<file path="config.mk">
export PLATFORM = asap7
export DESIGN_NAME = pdp8_mem_arbiter
export DESIGN_NICKNAME = d
export VERILOG_FILES = /design/src/rtl/pdp8_pkg.sv /design/src/rtl/pdp8_arb_prio.sv /design/src/rtl/pdp8_mem_arbiter.sv
export SDC_FILE = /design/constraint.sdc
export NUM_CORES = 1
export LEC_CHECK = 0
export BUFFER_PORTS_ARGS = -buffer_cell BUFx2_ASAP7_75t_R
export CORE_MARGIN = 1
export CORE_UTILIZATION = 47
export CORNER = BC
export CTS_CLUSTER_DIAMETER = 20
export DETAILED_ROUTE_END_ITERATION = 8
export MAX_ROUTING_LAYER = M5
export PLACE_DENSITY = 0.78
export REMOVE_ABC_BUFFERS = 1
export SLEW_MARGIN = 30
export SYNTH_ARGS = -nofsm -noshare
export SYNTH_HDL_FRONTEND = slang
export SYNTH_SLANG_ARGS = --single-unit
</file>
<file path="constraint.sdc">
# times in ps, capacitances in fF
create_clock -name clk -period 170 [get_ports clk]
set_clock_uncertainty 20 [all_clocks]
set_input_delay 17 -clock clk [delete_from_list [all_inputs] [get_ports clk]]
set_output_delay 17 -clock clk [all_outputs]
set_load 2 [all_outputs]
</file>
<file path="src/rtl/pdp8_pkg.sv">
// pdp8_pkg: shared types and constants for the PDP8 memory arbiter.
//   arb_state_t    - arbiter FSM state (IDLE, ISSUE, WAIT, RESP)
//   arb_owner_t    - which port owns the access in flight
//   ARB_STAT_WIDTH - width of the optional statistics counters
//   arb_sat_inc()  - saturating increment used by the statistics counters
package pdp8_pkg;

   typedef enum logic [1:0] {ARB_IDLE, ARB_ISSUE, ARB_WAIT, ARB_RESP} arb_state_t;
   typedef enum logic [1:0] {OWN_NONE, OWN_IFU, OWN_EXEC_RD, OWN_EXEC_WR} arb_owner_t;

   localparam int ARB_STAT_WIDTH   = 16;
   // Wait counter covers MEM_LATENCY 1..7, starve counter covers STARVE_LIMIT 1..15.
   localparam int ARB_WAIT_WIDTH   = 3;
   localparam int ARB_STARVE_WIDTH = 4;

   function automatic logic [ARB_STAT_WIDTH-1:0] arb_sat_inc(input logic [ARB_STAT_WIDTH-1:0] v);
      return (v == '1) ? v : v + 1'b1;
   endfunction

endpackage

</file>
<file path="src/rtl/pdp8_arb_prio.sv">
// pdp8_arb_prio: combinational winner select for the PDP8 memory arbiter.
// Ports:
//   ifu_rd_req, exec_rd_req, exec_wr_req - pending requests
//   starve_force                         - IFU has waited out the starvation limit
//   owner                                - winning port, OWN_NONE when idle
// Priority is exec_wr > exec_rd > ifu_rd, except that a forced IFU wins outright.
// Putting the write ahead of the read keeps a same-cycle write/read pair RAW-safe.
module pdp8_arb_prio
   import pdp8_pkg::*;
(
   input  logic       ifu_rd_req,
   input  logic       exec_rd_req,
   input  logic       exec_wr_req,
   input  logic       starve_force,
   output arb_owner_t owner
);

   always_comb begin
      owner = OWN_NONE;
      if (starve_force && ifu_rd_req) owner = OWN_IFU;
      else if (exec_wr_req)           owner = OWN_EXEC_WR;
      else if (exec_rd_req)           owner = OWN_EXEC_RD;
      else if (ifu_rd_req)            owner = OWN_IFU;
   end

endmodule

</file>
<file path="src/rtl/pdp8_mem_arbiter.sv">
// pdp8_mem_arbiter: shares the single-port PDP8 memory between IFU and EXEC.
// One access is in flight at a time: IDLE (grant) -> ISSUE (mem_en) ->
// WAIT (MEM_LATENCY cycles) -> RESP (one-cycle ack) -> IDLE.
// Handshake: each requester holds its level req (with stable addr/data) until
// its one-cycle ack; a req still high in the cycle after ack is a new request.
// Address and write data are sampled only at grant in IDLE.
// Ports:
//   clk, reset_n                     - clock, async active-low reset
//   ifu_rd_*                         - IFU read port (req/addr in, data/ack out)
//   exec_rd_*                        - EXEC read port
//   exec_wr_*                        - EXEC write port
//   mem_en/we/addr/wdata, mem_rdata  - memory side
//   ifu_grant_cnt, exec_grant_cnt,
//   starve_evt_cnt                   - statistics, only with PDP8_ARB_STATS_EN
//   dbg_state, dbg_starve_cnt        - FSM state and starvation counter
// Optional feature macro: PDP8_ARB_STATS_EN.
module pdp8_mem_arbiter
   import pdp8_pkg::*;
#(
   parameter int ADDR_WIDTH   = 12,
   parameter int DATA_WIDTH   = 12,
   parameter int MEM_LATENCY  = 1,
   parameter int STARVE_LIMIT = 4
) (
   input  logic                        clk,
   input  logic                        reset_n,
   input  logic                        ifu_rd_req,
   input  logic [ADDR_WIDTH-1:0]       ifu_rd_addr,
   output logic [DATA_WIDTH-1:0]       ifu_rd_data,
   output logic                        ifu_rd_ack,
   input  logic                        exec_rd_req,
   input  logic [ADDR_WIDTH-1:0]       exec_rd_addr,
   output logic [DATA_WIDTH-1:0]       exec_rd_data,
   output logic                        exec_rd_ack,
   input  logic                        exec_wr_req,
   input  logic [ADDR_WIDTH-1:0]       exec_wr_addr,
   input  logic [DATA_WIDTH-1:0]       exec_wr_data,
   output logic                        exec_wr_ack,
   output logic                        mem_en,
   output logic                        mem_we,
   output logic [ADDR_WIDTH-1:0]       mem_addr,
   output logic [DATA_WIDTH-1:0]       mem_wdata,
   input  logic [DATA_WIDTH-1:0]       mem_rdata,
`ifdef PDP8_ARB_STATS_EN
   output logic [ARB_STAT_WIDTH-1:0]   ifu_grant_cnt,
   output logic [ARB_STAT_WIDTH-1:0]   exec_grant_cnt,
   output logic [ARB_STAT_WIDTH-1:0]   starve_evt_cnt,
`endif
   output arb_state_t                  dbg_state,
   output logic [ARB_STARVE_WIDTH-1:0] dbg_starve_cnt
);

   localparam logic [ARB_WAIT_WIDTH-1:0]   LAT_LOAD = ARB_WAIT_WIDTH'(MEM_LATENCY);
   localparam logic [ARB_WAIT_WIDTH-1:0]   WAIT_END = ARB_WAIT_WIDTH'(1);
   localparam logic [ARB_STARVE_WIDTH-1:0] LIMIT    = ARB_STARVE_WIDTH'(STARVE_LIMIT);

   arb_state_t                  state;
   arb_owner_t                  owner_q;
   arb_owner_t                  win;
   logic [ARB_WAIT_WIDTH-1:0]   wait_cnt;
   logic [ARB_STARVE_WIDTH-1:0] starve_cnt;
   logic                        starve_force;
   logic                        grant;

   assign starve_force   = (starve_cnt == LIMIT);
   assign grant          = (state == ARB_IDLE) && (win != OWN_NONE);
   assign dbg_state      = state;
   assign dbg_starve_cnt = starve_cnt;

   pdp8_arb_prio u_prio (
      .ifu_rd_req   (ifu_rd_req),
      .exec_rd_req  (exec_rd_req),
      .exec_wr_req  (exec_wr_req),
      .starve_force (starve_force),
      .owner        (win)
   );

   // Main FSM. The mem_* registers double as the latched grant: they are
   // loaded at grant so they are live during ISSUE and zeroed when leaving it.
   always_ff @(posedge clk or negedge reset_n) begin
      if (!reset_n) begin
         state        <= ARB_IDLE;
         owner_q      <= OWN_NONE;
         wait_cnt     <= '0;
         mem_en       <= 1'b0;
         mem_we       <= 1'b0;
         mem_addr     <= '0;
         mem_wdata    <= '0;
         ifu_rd_ack   <= 1'b0;
         exec_rd_ack  <= 1'b0;
         exec_wr_ack  <= 1'b0;
         ifu_rd_data  <= '0;
         exec_rd_data <= '0;
      end else begin
         ifu_rd_ack  <= 1'b0;
         exec_rd_ack <= 1'b0;
         exec_wr_ack <= 1'b0;
         case (state)
            ARB_IDLE: begin
               if (grant) begin
                  owner_q   <= win;
                  mem_en    <= 1'b1;
                  mem_we    <= (win == OWN_EXEC_WR);
                  mem_wdata <= (win == OWN_EXEC_WR) ? exec_wr_data : '0;
                  case (win)
                     OWN_IFU:     mem_addr <= ifu_rd_addr;
                     OWN_EXEC_RD: mem_addr <= exec_rd_addr;
                     default:     mem_addr <= exec_wr_addr;
                  endcase
                  state <= ARB_ISSUE;
               end
            end
            ARB_ISSUE: begin
               mem_en    <= 1'b0;
               mem_we    <= 1'b0;
               mem_addr  <= '0;
               mem_wdata <= '0;
               wait_cnt  <= LAT_LOAD;
               state     <= ARB_WAIT;
            end
            ARB_WAIT: begin
               // The ack is registered here so it is high exactly during RESP,
               // together with the freshly captured read data.
               if (wait_cnt == WAIT_END) begin
                  case (owner_q)
                     OWN_IFU: begin
                        ifu_rd_data <= mem_rdata;
                        ifu_rd_ack  <= 1'b1;
                     end
                     OWN_EXEC_RD: begin
                        exec_rd_data <= mem_rdata;
                        exec_rd_ack  <= 1'b1;
                     end
                     OWN_EXEC_WR: exec_wr_ack <= 1'b1;
                     default: ;
                  endcase
                  state <= ARB_RESP;
               end else begin
                  wait_cnt <= wait_cnt - 1'b1;
               end
            end
            default: begin
               owner_q <= OWN_NONE;
               state   <= ARB_IDLE;
            end
         endcase
      end
   end

   // Starvation counter: counts EXEC grants taken while IFU is waiting.
   always_ff @(posedge clk or negedge reset_n) begin
      if (!reset_n) begin
         starve_cnt <= '0;
      end else if (grant) begin
         if (win == OWN_IFU || !ifu_rd_req) starve_cnt <= '0;
         else if (starve_cnt != LIMIT)      starve_cnt <= starve_cnt + 1'b1;
      end else if (!ifu_rd_req) begin
         starve_cnt <= '0;
      end
   end

`ifdef PDP8_ARB_STATS_EN
   // A forced grant counts as a starvation event only when EXEC actually lost.
   always_ff @(posedge clk or negedge reset_n) begin
      if (!reset_n) begin
         ifu_grant_cnt  <= '0;
         exec_grant_cnt <= '0;
         starve_evt_cnt <= '0;
      end else if (grant) begin
         if (win == OWN_IFU) ifu_grant_cnt  <= arb_sat_inc(ifu_grant_cnt);
         else                exec_grant_cnt <= arb_sat_inc(exec_grant_cnt);
         if (win == OWN_IFU && starve_force && (exec_rd_req || exec_wr_req))
            starve_evt_cnt <= arb_sat_inc(starve_evt_cnt);
      end
   end
`endif

endmodule

</file>
==> results of run 1 <==
cell usage after synthesis:
library cell  number
AND2x2            27
AND3x1             8
AND4x1             3
AO21x1            40
AO21x2            20
AO22x1            12
AO32x1            16
BUFx2              7
BUFx3              4
BUFx4f             2
BUFx6f             5
DFFASRHQNx1       64
INVx1             79
INVx2              3
NAND2x1           16
NAND3x1            1
NOR2x1             3
OA211x2            4
OA21x2             4
OR2x2              1
OR2x6              1
OR3x1             16
OR5x1              4
TIEHIx1            1
XNOR2x2            1
XOR2x2             1
sequential cells by signal, indices dropped and copies added (netlist names):
| register | cells |
|---|---|
| wait_cnt | 3 |
| mem_we | 1 |
| ifu_rd_ack | 1 |
| dbg_state | 2 |
| mem_wdata | 12 |
| ifu_rd_data | 12 |
| dbg_starve_cnt | 4 |
| owner_q | 2 |
| exec_wr_ack | 1 |
| exec_rd_ack | 1 |
| exec_rd_data | 12 |
| mem_addr | 12 |
| mem_en | 1 |
layer usage:
metal  vias up  wire length, µm
M3         401              739
M5           0               91
M7           -                0
M6           0                0
M1        1862                -
M4          82              158
M2        2512              454
where the power goes:
group	total (mW)	leakage, nW	switching [mW]	internal (mW)
sequential	0.938	7.05	0.0908	0.847
combinational	1.67	33.2	0.766	0.902
clock	0.347	0.909	0.244	0.103
total	2.95	41.2	1.10	1.85
final timing paths:
kind	start	to	slack (ps)	depth (start not counted)
min in group asynchronous	reset_n	ifu_rd_data[7]	6	6
worst max-delay path	dbg_state[1]	exec_rd_data[4]	-18	5
worst min-delay path	exec_wr_addr[0]	mem_addr[0]	2	5
worst max register to register	dbg_state[1]	exec_rd_data[4]	-18	5
worst min register to register	mem_addr[6]	mem_addr[6]	27	2
max in group asynchronous	reset_n	wait_cnt[1]	59	7
through the flow:
stage	cell area (µm²)	hold WS (ps)	utilization [%]	instances	power, mW
detailed placement	62.7	1.78	64.6	617	2.38
CTS	75.0	-19.3	77.2	770	2.87
floorplan	48.2	-19.9	-	388	1.86
global route	79.1	0.785	81.5	823	3.05
finish	79.1	2.33	81.5	823	2.95
global placement	62.7	1.35	64.6	617	2.36
layout make-up:
cell class,instances,area share [%]
Clock inverter,7,1.11
Tap cell,72,2.65
Clock buffer,9,0.829
Tie cell,64,3.54
Timing Repair Buffer,346,34.1
Sequential cell,64,30.7
Multi-Input combinational cell,179,22.4
Inverter,82,4.70
cells by family after synthesis:
logic type      Yosys count  share of synthesized area [%]
compound gates           96                           20.9
xor+xnor                  2                          0.679
buf+inv                 100                           11.5
flops                    64                           51.3
simple gates             80                           15.5
other cells               1                         0.0926
repair_timing:
action,in CTS,in global routing
hold buffers,130,48
setup endpoints to repair,65,65
hold endpoints to repair,117,19
setup buffers,7,5
pin swaps,2,3
resized for setup,20,5
cloned,1,0
worst max-delay path, delay by kind of cell, from the launching register on:
family,cells,cell delay [ps]
simple gates,2,54
flops,1,51
buf+inv,2,41
compound gates,1,17
==> flow_summary.json, run 1 <==
{
  "clk_pin_slew_ps": 28,
  "synth_area_per_cell_um2": 0.138,
  "dp_worst_setup_slack_ps": -9.48,
  "hold_class": "input pin to register",
  "synthCells": 343,
  "maxCapViolCount": 0,
  "core.rowCount": 36,
  "die_area_um2": 145,
  "overflow": 0,
  "yosys_register_bits": 64,
  "criticalPathCategory": "register to register",
  "grtUsageTotal_pct": 14.3,
  "drt_iter0_markers": 124,
  "core_um2": 97.1,
  "yosys_warnings": 1,
  "start_util_pct": 48.7,
  "cts_buffers": 9,
  "syn_area_um2": 47.3,
  "max-slew-margin-rel_pct": 75.1,
  "grtUsagem2_pct": 23.6,
  "portBuffers": 123,
  "outcome": "finished, violations left",
  "cts_tree": "done",
  "hold_viol_final": 0,
  "die_y_um": 12.0,
  "regArea_um2": 24.3,
  "wl_per_cell_um": 1.75,
  "use_m4_pct": 3.31,
  "synthTopCellsByArea": "DFFASRHQNx1 (51%), AO21x1 (7.4%), INVx1 (7.3%)",
  "cpMaxStageDelayCell": "DFFASRHQNx1",
  "wl_um": 1440,
  "final_common_cell": "BUFx2",
  "gr-usage-m3_pct": 22.2,
  "max-vdd-ir-drop_mv": 14.3,
  "crit_path_cell_trace": "BUFx3 > OR5x1 > BUFx6f > AND2x2 > AO21x2",
  "clock_latency_ps": 47,
  "slowest_delay_ps": 51,
  "multiInputGateArea_um2": 17.7,
  "tightest_slew_ps": 79.6,
  "ioPinCount": 124,
  "drtPass1Iterations": 3,
  "grt-busiest-layer": "M2",
  "ant_nets": 0,
  "endpoint_kind": "register",
  "period_needed_ps": 188,
  "cp-start-kind": "register",
  "die-width_um": 12.0,
  "grt_pass1_vias": 4436,
  "critPathMaxFanout": 11,
  "fillerInstances": 394,
  "root_buffer": "BUFx2",
  "finalSetupViolCount": 62,
  "synth-seq-area-share_pct": 51.3,
  "netlist.area_leader.share_pct": 51.3,
  "nNetsFinal": 811,
  "drive_gt1_share_pct": 56.9,
  "timing.final.ws_setup_ps": -18.4,
  "ys_types": 26,
  "yosysTopAreaCell": "DFFASRHQNx1",
  "fin_setup_tns_ps": -851,
  "clock.fmax_ghz": 5.31,
  "htree_levels": 3,
  "worstPathRequired_ps": 194,
  "vias": 4857,
  "cp_data_arrival_time_ps": 212,
  "violations": "setup timing",
  "grt_pass1_wl_um": 2080,
  "gp_congestion": 0.576,
  "power_density_nw_per_um2": 37300,
  "leakagePower_nw": 41.2,
  "grt_max_degree": 52,
  "hpwlAfterDp_um": 816,
  "areaGrowthSynthToFinish_pct": 67.4,
  "rsz0062_at_grt": "true",
  "period_share_pct": 111,
  "drcViolationCount": 0,
  "via_per_inst": 5.90,
  "drv_slew": 0,
  "antenna_cells": 0,
  "clock-sinks": 64,
  "final_cell_mix": "BUFx2 (304), INVx1 (78), DFFASRHQNx1 (64), TIEHIx1 (64), AO21x1 (40)",
  "cts.path.max_buffers": 2
}
Note: power is estimated with default switching activity, not from simulation.
==> run 2, diff against run 1 <==
--- a/config.mk
+++ b/config.mk
@@ -13,7 +13,6 @@
 export DETAILED_ROUTE_END_ITERATION = 8
 export MAX_ROUTING_LAYER = M5
 export PLACE_DENSITY = 0.78
-export REMOVE_ABC_BUFFERS = 1
 export SLEW_MARGIN = 30
 export SYNTH_ARGS = -nofsm -noshare
 export SYNTH_HDL_FRONTEND = slang
==> run 2 against run 1 <==
  * The run still ends with setup timing unresolved
  * Worst setup slack got worse by 2.5 ps
  * Combinational power grew 12%
  * Critical path type unchanged
  * Largest power group unchanged
  * Non-clock buffer count up 8
  * Core utilization up 2.1 points
  * Die area is the same
  * Sequential power about the same
==> flow_summary.json, run 2 (same netlist as run 1, synthesis figures left out) <==
{
  "clock.fmax_ghz": 5.24,
  "timing.critical_path.buf_inv": 2,
  "root_buffer": "BUFx2",
  "violations": "setup timing",
  "core_um2": 97.1,
  "crit_family": "simple AND/OR/NAND/NOR gates",
  "max-vdd-ir-drop_mv": 14.4,
  "hold_class": "input pin to register",
  "grtUsageTotal_pct": 15.3,
  "wl_um": 1540,
  "die_y_um": 12.0,
  "cpMaxStageDelayCell": "DFFASRHQNx1",
  "overflow": 0,
  "grt_max_degree": 18,
  "die-width_um": 12.0,
  "dp_worst_setup_slack_ps": -15.5,
  "nNetsFinal": 820,
  "rrSetupSlack_ps": -21,
  "outcome": "finished, violations left",
  "max-slew-margin-rel_pct": 78.1,
  "die_area_um2": 145,
  "areaGrowthSynthToFinish_pct": 71.8,
  "rr_worst_depth": 6,
  "via_per_inst": 6.03,
  "endpoint_kind": "register",
  "cp_data_arrival_time_ps": 213,
  "p_total_mw": 3.16,
  "wl_per_cell_um": 1.85,
  "crit_path_cell_trace": "BUFx3 > NAND3x2 > OR5x1 > BUFx6f > AND2x2 > AO21x2",
  "tightest_slew_ps": 70.2,
  "dr_wl_m4_um": 171,
  "grt_pass1_vias": 4633,
  "power_frac_clock_pct": 11.2,
  "critPathMaxFanout": 12,
  "period_share_pct": 112,
  "drcViolationCount": 0,
  "rsz0062_at_grt": "true",
  "drt_iter0_markers": 121,
  "drive_gt1_share_pct": 59.7,
  "finalSetupViolCount": 59,
  "hold_end": "mem_addr[0]",
  "htree_levels": 3,
  "grt_pass1_wl_um": 2230,
  "period_needed_ps": 191,
  "hold_viol_final": 0,
  "clk_pin_slew_ps": 27,
  "hpwlAfterDp_um": 841,
  "r2r_end": "exec_rd_data[3]",
  "start_util_pct": 48.7,
  "timing.final.ws_setup_ps": -20.8,
  "maxCapViolCount": 0,
  "cts_tree": "done",
  "portBuffers": 123,
  "ant_nets": 0,
  "power_frac_comb_pct": 59.0,
  "vias": 5020,
  "power.switching_mw": 1.15,
  "seq_power_share_pct": 29.7,
  "final_common_cell": "BUFx2",
  "final_cell_mix": "BUFx2 (306), INVx1 (75), DFFASRHQNx1 (64), TIEHIx1 (64), AO21x1 (40)",
  "cp-start-kind": "register",
  "clock_latency_ps": 46,
  "cts_buffers": 9,
  "clock-sinks": 64,
  "hold_path_depth": 5,
  "drtPass1Iterations": 3,
  "fin_area_um2": 81.2,
  "wl_m2_um": 466,
  "cts.path.max_buffers": 2,
  "power_density_nw_per_um2": 38900,
  "worstPathRequired_ps": 192,
  "placed_area_um2": 62.9,
  "fin_setup_tns_ps": -783,
  "drv_slew": 0,
  "criticalPathCategory": "register to register",
  "antenna_cells": 0,
  "power.internal_mw": 2.01,
  "wl_m3_um": 851,
  "leakagePower_nw": 43.7,
  "slowest_delay_ps": 48,
  "hp-start": "exec_wr_addr[0]",
  "r2r_start": "dbg_state[0]",
  "core.rowCount": 36,
  "p_sw_share_pct": 36.5,
  "gp_congestion": 0.578,
  "ioPinCount": 124
}
run 2: power groups by stage:
stage               logic (mW)  registers, mW  clock network, mW
CTS                       1.74          0.938              0.352
global placement          1.42          0.954                  0
floorplan                0.991          0.959                  0
finish                    1.87          0.940              0.354
global route              1.93          0.951              0.373
detailed placement        1.44          0.958                  0
run 2: how the worst max path moves through the flow:
stage | startpoint | end | slack [ps] | cells after the start
after global placement | dbg_state[0] | ifu_rd_data[7] | -14 | 5
after global routing | dbg_state[0] | exec_rd_data[10] | -24 | 6
final | dbg_state[0] | exec_rd_data[3] | -21 | 6
after detailed placement | dbg_state[0] | ifu_rd_data[7] | -16 | 5
after floorplan | dbg_state[0] | ifu_rd_data[0] | -17 | 6
after CTS | dbg_state[0] | ifu_rd_data[7] | -22 | 5
run 2: area by class of cell:
| class | instances | area (µm²) |
|---|---|---|
| clock buffers | 10 | 0.831 |
| clock inverters | 6 | 0.525 |
| fillers | 356 | 15.9 |
| inverters | 82 | 3.82 |
| multi-input cells | 180 | 18.6 |
| flip-flops and latches | 64 | 24.3 |
| well taps | 72 | 2.10 |
| tie cells | 64 | 2.80 |
| repair buffers | 354 | 28.2 |
run 2: stage by stage:
stage / cells / hold slack (ps) / util [%]
finish: 832 / 3.49 / 83.6
CTS: 777 / -17.8 / 78.9
global placement: 616 / 9.53 / 64.8
detailed placement: 616 / 9.92 / 64.8
floorplan: 406 / -19.9 / -
global route: 832 / 2.67 / 83.6
run 2: metal layers:
layer / global-route usage, % / up-vias / part of all wire (%)
M4: 4.62 / 66 / 11
M2: 23.3 / 2664 / 30
M5: 2.64 / 0 / 3.3
M1: - / 1880 / -
M7: - / - / 0
M6: - / 0 / 0
M3: 26.3 / 410 / 55
run 2: worst register-to-register path, stage delays in order, from the launching register on:
cell	delay [ps]
DFFASRHQNx1	48
BUFx3	18
NAND3x2	8
OR5x1	37
BUFx6f	21
AND2x2	18
AO21x2	18
run 2: timing repair:
item                                    4_1_cts  5_1_grt
setup buffers                                 8        7
resized for setup                            51       14
endpoints found under the hold margin       119       19
pin swaps                                    20       21
endpoints found under the setup margin       64       67
gates cloned                                  6        0
hold buffers                                131       49
